File: src/rtl/rv_pkg.sv
// RV32I encoding constants and types shared by the instruction loader and decoder.
package rv_pkg;

    localparam int unsigned WORD_W  = 32;
    localparam int unsigned REG_W   = 5;
    localparam int unsigned IMM_W   = 12;
    localparam int unsigned KIND_W  = 2;
    localparam int unsigned STATE_W = 2;

    // Major opcodes (identical to the decoder's view)
    localparam logic [6:0] OP_LOAD  = 7'b0000011;
    localparam logic [6:0] OP_STORE = 7'b0100011;
    localparam logic [6:0] OP_RTYPE = 7'b0110011;

    // funct3 / funct7 values for the supported subset
    localparam logic [2:0] F3_W   = 3'b010;
    localparam logic [2:0] F3_ADD = 3'b000;
    localparam logic [6:0] F7_ADD = 7'b0000000;

    typedef enum logic [KIND_W-1:0] {
        KIND_LW  = 2'b00,
        KIND_SW  = 2'b01,
        KIND_ADD = 2'b10,
        KIND_ILL = 2'b11
    } instr_kind_t;

    typedef enum logic [STATE_W-1:0] {
        LD_IDLE   = 2'd0,
        LD_ACCEPT = 2'd1,
        LD_WRITE  = 2'd2,
        LD_DONE   = 2'd3
    } load_state_t;

    // Symbolic instruction bundle handed to the encoder
    typedef struct packed {
        instr_kind_t         kind;
        logic [REG_W-1:0]    rd;
        logic [REG_W-1:0]    rs1;
        logic [REG_W-1:0]    rs2;
        logic [IMM_W-1:0]    imm;
    } instr_fields_t;

    // Only the three supported kinds produce a word
    function automatic logic is_legal_kind(input instr_kind_t kind);
        return kind != KIND_ILL;
    endfunction

endpackage

File: src/rtl/instr_encode.sv
// Combinational RV32I encoder: symbolic fields -> 32-bit instruction word.
module instr_encode
    import rv_pkg::*;
(
    input  instr_fields_t        i_fields,
    output logic [WORD_W-1:0]    o_word_c,
    output logic                 o_legal_c
);

    // Assemble the word for the selected kind; unused fields are ignored
    always_comb begin
        o_word_c  = '0;
        o_legal_c = is_legal_kind(i_fields.kind);
        case (i_fields.kind)
            KIND_LW: begin
                o_word_c = {i_fields.imm, i_fields.rs1, F3_W, i_fields.rd, OP_LOAD};
            end
            KIND_SW: begin
                o_word_c = {i_fields.imm[11:5], i_fields.rs2, i_fields.rs1, F3_W,
                            i_fields.imm[4:0], OP_STORE};
            end
            KIND_ADD: begin
                o_word_c = {F7_ADD, i_fields.rs2, i_fields.rs1, F3_ADD, i_fields.rd, OP_RTYPE};
            end
            default: begin
                o_word_c = '0;
            end
        endcase
    end

endmodule

File: src/rtl/instr_loader.sv
// Instruction loader: encodes a stream of symbolic bundles into RV32I words
// and writes them sequentially into instruction memory.
module instr_loader
    import rv_pkg::*;
#(
    parameter int unsigned ADDR_W    = 32,
    parameter int unsigned MAX_WORDS = 64
) (
    input  logic                 clk,
    input  logic                 reset,
    input  logic                 start,
    input  logic [ADDR_W-1:0]    base_addr,
    input  logic                 in_valid,
    output logic                 in_ready,
    input  logic [KIND_W-1:0]    in_kind,
    input  logic [REG_W-1:0]     in_rd,
    input  logic [REG_W-1:0]     in_rs1,
    input  logic [REG_W-1:0]     in_rs2,
    input  logic [IMM_W-1:0]     in_imm,
    input  logic                 in_last,
    output logic                 imem_we,
    output logic [ADDR_W-1:0]    imem_addr,
    output logic [WORD_W-1:0]    imem_wdata,
    output logic                 busy,
    output logic                 done,
    output logic                 err,
    output logic [6:0]           count
);

    localparam int unsigned COUNT_W = 7;

    localparam logic [STATE_W-1:0] S_IDLE   = LD_IDLE;
    localparam logic [STATE_W-1:0] S_ACCEPT = LD_ACCEPT;
    localparam logic [STATE_W-1:0] S_WRITE  = LD_WRITE;
    localparam logic [STATE_W-1:0] S_DONE   = LD_DONE;

    localparam logic [ADDR_W-1:0]  ALIGN_MASK = ~ADDR_W'(3);
    localparam logic [ADDR_W-1:0]  WORD_STEP  = ADDR_W'(4);
    localparam logic [COUNT_W-1:0] COUNT_LIM  = COUNT_W'(MAX_WORDS);

    logic [STATE_W-1:0]  r_state;
    logic [STATE_W-1:0]  w_next_state;

    logic [ADDR_W-1:0]   r_addr;
    logic [COUNT_W-1:0]  r_count;
    logic                r_err;
    logic                r_last;

    logic                r_in_ready;
    logic                r_busy;
    logic                r_done;
    logic                r_imem_we;
    logic [ADDR_W-1:0]   r_imem_addr;
    logic [WORD_W-1:0]   r_imem_wdata;

    instr_fields_t       w_fields;
    logic [WORD_W-1:0]   w_word_c;
    logic                w_legal_c;
    logic                w_xfer;
    logic [COUNT_W-1:0]  w_count_inc;
    logic                w_at_limit;
    logic [ADDR_W-1:0]   w_base_aligned;

    // Pack the incoming fields for the encoder
    always_comb begin
        w_fields.kind = instr_kind_t'(in_kind);
        w_fields.rd   = in_rd;
        w_fields.rs1  = in_rs1;
        w_fields.rs2  = in_rs2;
        w_fields.imm  = in_imm;
    end

    instr_encode u_encode (
        .i_fields  (w_fields),
        .o_word_c  (w_word_c),
        .o_legal_c (w_legal_c)
    );

    // Handshake, word-count limit and aligned start address
    always_comb begin
        w_xfer         = (r_state == S_ACCEPT) && in_valid && r_in_ready;
        w_count_inc    = r_count + COUNT_W'(1);
        w_at_limit     = (w_count_inc == COUNT_LIM);
        w_base_aligned = base_addr & ALIGN_MASK;
    end

    // State register
    always_ff @(posedge clk or posedge reset) begin
        if (reset) begin
            r_state <= S_IDLE;
        end else begin
            r_state <= w_next_state;
        end
    end

    // Next-state logic
    always_comb begin
        w_next_state = r_state;
        case (r_state)
            S_IDLE: begin
                if (start) begin
                    w_next_state = S_ACCEPT;
                end
            end
            S_ACCEPT: begin
                if (w_xfer) begin
                    w_next_state = w_legal_c ? S_WRITE : S_DONE;
                end
            end
            S_WRITE: begin
                w_next_state = (r_last || w_at_limit) ? S_DONE : S_ACCEPT;
            end
            S_DONE: begin
                w_next_state = S_IDLE;
            end
            default: begin
                w_next_state = S_IDLE;
            end
        endcase
    end

    // Session datapath: address, count, sticky error and captured word
    always_ff @(posedge clk or posedge reset) begin
        if (reset) begin
            r_addr       <= '0;
            r_count      <= '0;
            r_err        <= 1'b0;
            r_last       <= 1'b0;
            r_imem_addr  <= '0;
            r_imem_wdata <= '0;
        end else begin
            case (r_state)
                S_IDLE: begin
                    if (start) begin
                        r_addr  <= w_base_aligned;
                        r_count <= '0;
                        r_err   <= 1'b0;
                    end
                end
                S_ACCEPT: begin
                    if (w_xfer) begin
                        r_last       <= in_last;
                        r_imem_addr  <= r_addr;
                        r_imem_wdata <= w_word_c;
                        if (!w_legal_c) begin
                            r_err <= 1'b1;
                        end
                    end
                end
                S_WRITE: begin
                    r_addr  <= r_addr + WORD_STEP;
                    r_count <= w_count_inc;
                    if (!r_last && w_at_limit) begin
                        r_err <= 1'b1;
                    end
                end
                default: begin
                    r_last <= r_last;
                end
            endcase
        end
    end

    // Registered status and strobe outputs, decoded from the upcoming state
    always_ff @(posedge clk or posedge reset) begin
        if (reset) begin
            r_in_ready <= 1'b0;
            r_busy     <= 1'b0;
            r_done     <= 1'b0;
            r_imem_we  <= 1'b0;
        end else begin
            r_in_ready <= (w_next_state == S_ACCEPT);
            r_busy     <= (w_next_state != S_IDLE);
            r_done     <= (w_next_state == S_DONE);
            r_imem_we  <= (w_next_state == S_WRITE);
        end
    end

    assign in_ready   = r_in_ready;
    assign busy       = r_busy;
    assign done       = r_done;
    assign err        = r_err;
    assign count      = r_count;
    assign imem_we    = r_imem_we;
    assign imem_addr  = r_imem_addr;
    assign imem_wdata = r_imem_wdata;

endmodule

File: config.mk
export PLATFORM = asap7
export DESIGN_NAME = instr_loader
export DESIGN_NICKNAME = d
export VERILOG_FILES = /design/src/rtl/rv_pkg.sv /design/src/rtl/instr_encode.sv /design/src/rtl/instr_loader.sv
export SDC_FILE = /design/constraint.sdc
export NUM_CORES = 1
export LEC_CHECK = 0
export BUFFER_PORTS_ARGS = -buffer_cell BUFx2_ASAP7_75t_R
export CAP_MARGIN = 5
export CORE_ASPECT_RATIO = 1.5
export CORE_MARGIN = 1.5
export CORE_UTILIZATION = 50
export CORNER = BC
export CTS_CLUSTER_DIAMETER = 30
export CTS_CLUSTER_SIZE = 12
export DETAILED_ROUTE_END_ITERATION = 10
export GPL_ROUTABILITY_DRIVEN = 0
export PLACE_DENSITY = 0.75
export SYNTH_ARGS = -nofsm -noshare
export SYNTH_HDL_FRONTEND = slang
export SYNTH_HIERARCHICAL = 1
export SYNTH_MINIMUM_KEEP_SIZE = 0
export SYNTH_SLANG_ARGS = --single-unit
File: constraint.sdc
# times in ps, capacitances in fF
create_clock -name clk -period 270 [get_ports clk]
set_input_delay 40.5 -clock clk [delete_from_list [all_inputs] [get_ports clk]]
set_output_delay 40.5 -clock clk [all_outputs]
set_load 2 [all_outputs]
==> results of run 1 <==
## cell usage after synthesis (3+ instances only)
master,n,area (um2)
DFFASRHQNx1,107,40.6
INVx1,96,4.20
OA21x2,74,7.55
NAND2x1,39,3.41
OR2x2,39,3.41
BUFx2,36,2.62
AND2x2,30,2.62
AO21x1,24,2.10
AND3x1,19,1.66
OR3x1,18,1.57
OA211x2,14,1.63
NOR2x1,12,1.05
OAI21x1,12,1.40
OR4x1,12,1.22
AO221x1,7,1.02
OAI22x1,6,0.875
AO22x2,5,0.729
BUFx3,5,0.437
OA22x2,5,0.729
OR5x1,5,0.583
AOI21x1,4,0.467
AOI211x1,3,0.525
NAND3x1,3,0.481
OR4x2,3,0.350
## metal layers
layer,share of wire [%],vias to the layer above,global-route usage (%)
M1,-,2314,-
M3,52,394,18.4
M2,32,3341,17.1
M5,4.4,0,3.20
M4,11,87,4.11
M6,0,0,0
M7,0,-,0
## repair_timing
item                       4_1_cts  5_1_grt
hold endpoints to repair         0        3
hold buffers                     0        3
setup endpoints to repair        0        0
## area by class of cell
type                            count  area (um2)  area share, %
Multi-Input combinational cell    346        35.0           34.3
Tap cell                          116        3.38           3.32
Clock buffer                       12        1.24           1.22
Sequential cell                   107        40.6           39.8
Clock inverter                      3       0.292          0.286
Inverter                           97        4.36           4.28
Tie cell                          114        4.99           4.89
Timing Repair Buffer              159        12.1           11.9
## worst paths after layout
path	startpoint	endpoint	slack (ps)	depth (start not counted)
max in group asynchronous	reset	imem_wdata[24]	179	3
worst max register to register	r_addr[16]	r_addr[23]	28	5
worst max-delay path	r_addr[16]	r_addr[23]	28	5
worst min register to register	r_addr[28]	imem_addr[28]	48	2
min in group asynchronous	reset	imem_addr[17]	8	2
worst min-delay path	base_addr[24]	r_addr[24]	4	3
## stage by stage
stage,utilization (%),setup WS [ps],cell area [um2],total power (uW)
6_report,61.8,28.3,102,3050
5_1_grt,61.8,26.6,102,3170
4_1_cts,61.7,31.0,102,3070
3_5_place_dp,60.7,35.7,100,2770
3_3_place_gp,60.7,38.6,100,2740
2_1_floorplan,-,32.3,88.5,2410
## flip-flops by register name, summed over array words and instances (netlist names)
name,cells
imem_wdata,32
imem_addr,30
r_addr,30
count,7
r_state,2
busy,1
done,1
err,1
imem_we,1
in_ready,1
r_last,1
## report_power, final
| group | switching (uW) | total [uW] | internal [uW] |
|---|---|---|---|
| registers | 192 | 1220 | 1020 |
| clock network | 194 | 308 | 115 |
| logic | 764 | 1530 | 764 |
## worst reg2reg max path, delay by kind of cell, from the launching register on
| kind | cells | stage delay [ps] |
|---|---|---|
| DFF | 1 | 57 |
| and+or+nand+nor | 4 | 150 |
| AOI/OAI and AO/OA | 1 | 29 |
## cell families (layout without fill, tap and decap cells)
group	Yosys count	count (layout)	share of synthesized area (%)
simple gates	185	185	20.3
compound gates	160	160	21.3
xor+xnor	1	1	0.192
buf+inv	141	271	9.52
other cells	3	114	0.157
flops	107	107	48.5
==> qor.csv, run 1 <==
metric;value;unit
antenna diode count;0;
post-detailed-route count of antenna-violating nets;0;
Final Hold Vio Count;0;
root buffer cell;BUFx4;
fin cells;954;
Total GRT Usage;8.77;%
# rows;58;
CP max FO;6;
GRT overflow;0;
Power Density;30000;mW/mm2
Fill cells;931;
max-slew violations;0;
startpoint types;flop;
first-pass GRT wire length;2.93;mm
status;finished clean;
chip height;18.8;um
Netlist cell types;38;
Vias;6136;
max incr delay on CP;57;ps
initial core utilization;50.7;%
clk_skew;4.54;ps
Worst Path Buf+Inv;0;
M4 WL;201;um
setup bufs post-CTS;0;
asr flop ratio synth;100;%
clk sinks;107;
synth warn;33;
crit end category;flop;
M2 wire length;596;um
Syn Area/Cell;0.140;um2
Chip Width;13.6;um
CP delay by family, top;simple AND/OR/NAND/NOR gates;
vias in the first global route;5964;
fin nets;900;
layout cell share with drive strength beyond 1;42.0;%
final period utilization;89.5;%
Hold Crit Class;in -> reg;
crit path time final;242;ps
most frequent cells in the layout;BUFx2 (142), DFFASRHQNx1 (107), TIEHIx1 (107), INVx1 (95), OA21x2 (74);
mapped cell area;83.6;um2
post-synthesis sequential area ratio;48.5;%
TNS Setup;0;ps
Clock Tree Buf Depth;2;
Area growth, synth to finish;21.9;%
CTS tree;done;
drt pass-1 iters;4;
placed insts;936;
cts bufs inserted;9;
Synth Flop Type;DFFASRHQNx1;
critical path arrival;287;ps
Max Clock Freq;4140;MHz
WL final;1.84;mm
slew at the pin closest to its max-slew limit;130;ps
remaining routing DRC violations;0;
Min Hold Slack;3.70;ps
Crit Path Class;reg -> reg;
endpoints failing setup;0;
M3 wire len;962;um
CTS clk-pin slew, worst paths;23;ps
Port Buffers;137;
Yosys reg bits;107;
H-tree depth;3;
CTS resizes;0;
RSZ-0062 raised after global routing;false;
cell mode on critical path;OR4x2;
routed wire length per instance;1.93;um
maxcap violations;0;
most common cell after layout, fill and taps aside;BUFx2;
Die Area;255;um2
peak supply drop;9.83;mV
Core ar.;165;um2
initial drt markers;136;
vias per cell;6.43;
WP data required;315;ps
# IOs;142;
largest net degree at the start of global routing;39;
crit-path cells;OR4x2, OR5x1, OR4x2, OR3x1, OA211x2;
critical path's slowest cell;DFFASRHQNx1;
cell count after synthesis;597;
P_leak;0.0502;uW
half-perimeter wire length after placement;1.45;mm
Slew HR;59.3;%
Worst-Skew Late Latency;50;ps
Power figures use the tool's default switching activity.
==> inputs of run 2 (changes only) <==
--- a/config.mk
+++ b/config.mk
@@ -7,7 +7,7 @@
 export LEC_CHECK = 0
 export BUFFER_PORTS_ARGS = -buffer_cell BUFx2_ASAP7_75t_R
 export CAP_MARGIN = 5
-export CORE_ASPECT_RATIO = 1.5
+export CORE_ASPECT_RATIO = 0.75
 export CORE_MARGIN = 1.5
 export CORE_UTILIZATION = 50
 export CORNER = BC
@@ -16,6 +16,7 @@
 export DETAILED_ROUTE_END_ITERATION = 10
 export GPL_ROUTABILITY_DRIVEN = 0
 export PLACE_DENSITY = 0.75
+export SLEW_MARGIN = 20
 export SYNTH_ARGS = -nofsm -noshare
 export SYNTH_HDL_FRONTEND = slang
 export SYNTH_HIERARCHICAL = 1
==> run 2 against run 1 <==
Clock power hardly changed. Critical path depth stayed put. Cell count is 3.5% lower. Design area is 1.1% lower. Sequential share of layout area is 0.45 points higher. Clock skew is 0.82 ps higher. Clock-buffer cell count is 3 lower. Routed wire length is 2.2% lower. Global-route usage is 0.19 points lower. First-iteration DRC count is 9.6% higher. Sequential cell count stayed put.
==> qor.csv, run 2 (synthesized netlist as in run 1, its figures left out) <==
metric;value;unit
CTS tree;done;
fin nets;900;
placed insts;900;
vias in the first global route;5729;
H-tree depth;3;
max reg flops;32;
worst flop-to-flop path endpoint;r_addr[26];
peak supply drop;8.68;mV
initial core utilization;50.7;%
RSZ-0062 raised after global routing;false;
Clock Tree Buf Depth;2;
M2 wire length;660;um
remaining routing DRC violations;0;
CP max FO;6;
R2R cell count;5;
slack of the critical path;27.9;ps
maxcap violations;0;
crit end category;flop;
Max Clock Freq;4130;MHz
Hold Path End;r_addr[9];
number of hold buffers added after CTS;2;
M3 wire len;826;um
max-slew violations;0;
most frequent cells in the layout;BUFx2 (142), DFFASRHQNx1 (107), TIEHIx1 (107), INVx1 (95), OA21x2 (74);
post-detailed-route count of antenna-violating nets;0;
most common cell after layout, fill and taps aside;BUFx2;
Total GRT Usage;8.58;%
fin cells;921;
Hold Crit Class;in -> reg;
final period utilization;89.7;%
half-perimeter wire length after placement;1.38;mm
r2r setup slk;28;ps
Min-Delay Startpoint;base_addr[9];
status;finished clean;
hold path depth;3;
drt pass-1 iters;4;
startpoint types;flop;
Power Density;30200;mW/mm2
setup bufs post-CTS;0;
Die Area;255;um2
Port Buffers;137;
antenna diode count;0;
initial drt markers;149;
Slew HR;66.3;%
slew at the pin closest to its max-slew limit;108;ps
WL final;1.80;mm
clk sinks;107;
Area growth, synth to finish;20.5;%
Final Hold Vio Count;0;
Crit Path Class;reg -> reg;
Worst-Skew Late Latency;52;ps
R2R Path Start;r_addr[16];
dpl ws;34.4;ps
vias per cell;6.63;
P_leak;0.0500;uW
clk_skew;5.36;ps
routed wire length per instance;1.96;um
CTS resizes;0;
endpoints failing setup;0;
layout cell share with drive strength beyond 1;42.1;%
Chip Width;17.9;um
CTS clk-pin slew, worst paths;23;ps
M4 WL;207;um
cts bufs inserted;9;
WP data required;317;ps
largest net degree at the start of global routing;71;
first-pass GRT wire length;2.85;mm
critical path arrival;290;ps
chip height;14.2;um
# IOs;142;
Core ar.;165;um2
# rows;41;
Fill cells;923;
GRT overflow;0;
TNS Setup;0;ps
Vias;6110;
crit path time final;242;ps
root buffer cell;BUFx4;
[run 2: changes by cell type in the layout (fill, tap and decap cells not counted), sizes merged]
cell / before / now
BUF: 171 / 168
INV: 100 / 104
[run 2: worst max path at each step]
| stage | end | slack (ps) | startpoint | cells after the start |
|---|---|---|---|---|
| finish | r_addr[26] | 28 | r_addr[16] | 5 |
| global route | r_addr[26] | 24 | r_addr[16] | 5 |
| CTS | r_addr[26] | 31 | r_addr[16] | 5 |
| detailed placement | r_addr[26] | 34 | r_addr[16] | 5 |
| global placement | r_addr[23] | 38 | r_addr[16] | 5 |
| floorplan | busy | 32 | reset | 1 |
[run 2: per-layer routing]
layer / vias up / global-route usage, % / share of wire (%)
M1: 2315 / - / -
M2: 3267 / 20.2 / 37
M3: 423 / 16.4 / 46
M4: 105 / 2.87 / 11
M5: 0 / 2.81 / 5.9
M6: 0 / 0 / 0
M7: - / 0 / 0
[run 2: through the flow]
step,hold WS (ps),instance area (um2),utilization (%),power [uW]
after floorplan,42.2,88.5,-,2410
after global placement,48.7,98.9,59.9,2740
after detailed placement,48.7,98.9,59.9,2760
after CTS,0.0345,101,60.9,3060
after global routing,0.0795,101,61.1,3160
final,2.50,101,61.1,3050
[run 2: area by class of cell]
| type | instances | area, um2 | share of cell area (%) |
|---|---|---|---|
| inverters | 97 | 4.36 | 4.33 |
| tie cells | 114 | 4.99 | 4.95 |
| flip-flops and latches | 107 | 40.6 | 40.3 |
| clock inverters | 7 | 0.612 | 0.608 |
| repair buffers | 159 | 12.0 | 11.9 |
| multi-input cells | 346 | 35.0 | 34.7 |
| clock buffers | 9 | 0.919 | 0.912 |
| well taps | 82 | 2.39 | 2.37 |
[run 2: critical path, cell delays in order (launching register included)]
cell and delay (ps):
DFFASRHQNx1 58, OR4x2 44, OR4x2 40, OR3x1 39, OR3x1 25, OA211x2 28
[run 2: where the power goes]
part | switching (uW) | leakage (uW) | internal, uW
clock | 213 | 0.00114 | 98.5
sequential | 197 | 0.0128 | 1020
combinational | 752 | 0.0360 | 762
==> inputs of run 3 (changes only) <==
==> constraint.sdc (replaced) <==
# times in ps, capacitances in fF
create_clock -name clk -period 300 [get_ports clk]
set_input_delay 45 -clock clk [delete_from_list [all_inputs] [get_ports clk]]
set_output_delay 45 -clock clk [all_outputs]
set_load 2 [all_outputs]
==> run 3 against run 2 <==
Power fell by 8.9%. Sequential power fell by 9%. Die area did not move. Sequential cell count did not move. Worst hold slack improved by 3.3 ps. Non-clock buffer count fell by 9. First-iteration DRC count rose by 15%. Largest cell class unchanged. Largest power group unchanged.
==> qor.csv, run 3 (synthesized netlist as in run 1, its figures left out) <==
metric;value;unit
status;finished clean;
CTS tree;done;
remaining routing DRC violations;0;
R2R cell count;5;
Chip Width;17.9;um
Area growth, synth to finish;20.2;%
startpoint types;flop;
Vias;6173;
clk_skew;3.95;ps
layout cell share with drive strength beyond 1;41.4;%
Clock Tree Buf Depth;2;
WP data required;336;ps
clk sinks;107;
Power Density;27600;mW/mm2
Final Hold Vio Count;0;
Hold Crit Class;in -> reg;
initial drt markers;172;
crit end category;flop;
vias per cell;6.77;
cts bufs inserted;9;
total power;2770;uW
first-pass GRT wire length;2.82;mm
Hold Path End;r_addr[27];
P_leak;0.0500;uW
TNS Setup;0;ps
number of hold buffers added after CTS;0;
routed wire length per instance;1.96;um
H-tree depth;3;
Die Area;255;um2
crit-path cells;OR4x1, OR2x2, OR5x1, OA211x2, AOI211x1;
slew at the pin closest to its max-slew limit;96.9;ps
largest net degree at the start of global routing;58;
worst flop-to-flop path endpoint;r_addr[16];
RSZ-0062 raised after global routing;false;
fin cells;912;
final period utilization;83.1;%
Slew HR;69.7;%
initial core utilization;50.7;%
chip height;14.2;um
CTS clk-pin slew, worst paths;24;ps
half-perimeter wire length after placement;1.37;mm
max-slew violations;0;
R2R Path Start;r_addr[2];
# rows;41;
most common cell after layout, fill and taps aside;BUFx2;
crit path time final;249;ps
r2r setup slk;51;ps
Total GRT Usage;8.55;%
CP max FO;9;
root buffer cell;BUFx4;
critical path's slowest cell;DFFASRHQNx1;
Worst-Skew Late Latency;51;ps
vias in the first global route;5784;
Port Buffers;137;
Max Clock Freq;4010;MHz
Core ar.;165;um2
GRT overflow;0;
WL final;1.79;mm
max incr delay on CP;66;ps
# IOs;142;
Crit Path Class;reg -> reg;
endpoints failing setup;0;
peak supply drop;9.00;mV
hold path depth;3;
Min-Delay Startpoint;base_addr[27];
post-detailed-route count of antenna-violating nets;0;
critical path arrival;286;ps
antenna diode count;0;
CTS resizes;0;
setup bufs post-CTS;0;
maxcap violations;0;
max reg flops;32;
drt pass-1 iters;4;
fin nets;891;
placed insts;896;
most frequent cells in the layout;BUFx2 (137), DFFASRHQNx1 (107), TIEHIx1 (107), INVx1 (95), OA21x2 (74);
[run 3: cell count changes in the layout (fill, tap and decap cells not counted), sizes merged]
cell and delta:
BUF -6, INV -3
[run 3: area by class of cell]
cell class / count / area, um2
Fill cell: 930 / 64.5
Sequential cell: 107 / 40.6
Multi-Input combinational cell: 346 / 35.0
Timing Repair Buffer: 150 / 11.3
Tie cell: 114 / 4.99
Inverter: 97 / 4.36
Tap cell: 82 / 2.39
Clock buffer: 12 / 1.56
Clock inverter: 4 / 0.365
[run 3: power breakdown]
group	switching, uW	leakage [uW]	internal, uW
clock	185	0.00157	142
combinational	662	0.0356	674
sequential	191	0.0128	921
[run 3: how the worst max path moves through the flow]
stage                    from          to  cells after the start
floorplan               reset        busy                      1
global placement    r_addr[2]  r_addr[16]                      5
detailed placement  r_addr[2]  r_addr[16]                      5
CTS                 r_addr[2]  r_addr[16]                      5
global route        r_addr[2]  r_addr[16]                      5
finish              r_addr[2]  r_addr[16]                      5
[run 3: layer usage]
layer,track usage (%),vias up,routed length (um)
M7,0,-,0
M6,0,0,0
M5,3.19,4,106
M4,3.04,111,200
M3,16.4,437,822
M2,19.5,3324,654
M1,-,2297,-
[run 3: metrics by stage]
stage | util [%] | hold WS, ps | instance area [um2] | setup slack (ps)
4_1_cts | 60.9 | 4.48 | 100 | 53.1
5_1_grt | 60.9 | 2.00 | 100 | 44.8
6_report | 60.9 | 5.77 | 100 | 50.8
3_5_place_dp | 59.7 | 48.6 | 98.6 | 56.7
3_3_place_gp | 59.7 | 48.8 | 98.6 | 59.5
2_1_floorplan | - | 46.7 | 88.5 | 57.8
[run 3: worst max-delay path, delay by kind of cell (launching register included)]
family / cells / cell delay, ps
simple gates: 3 / 121
flops: 1 / 66
compound gates: 2 / 46
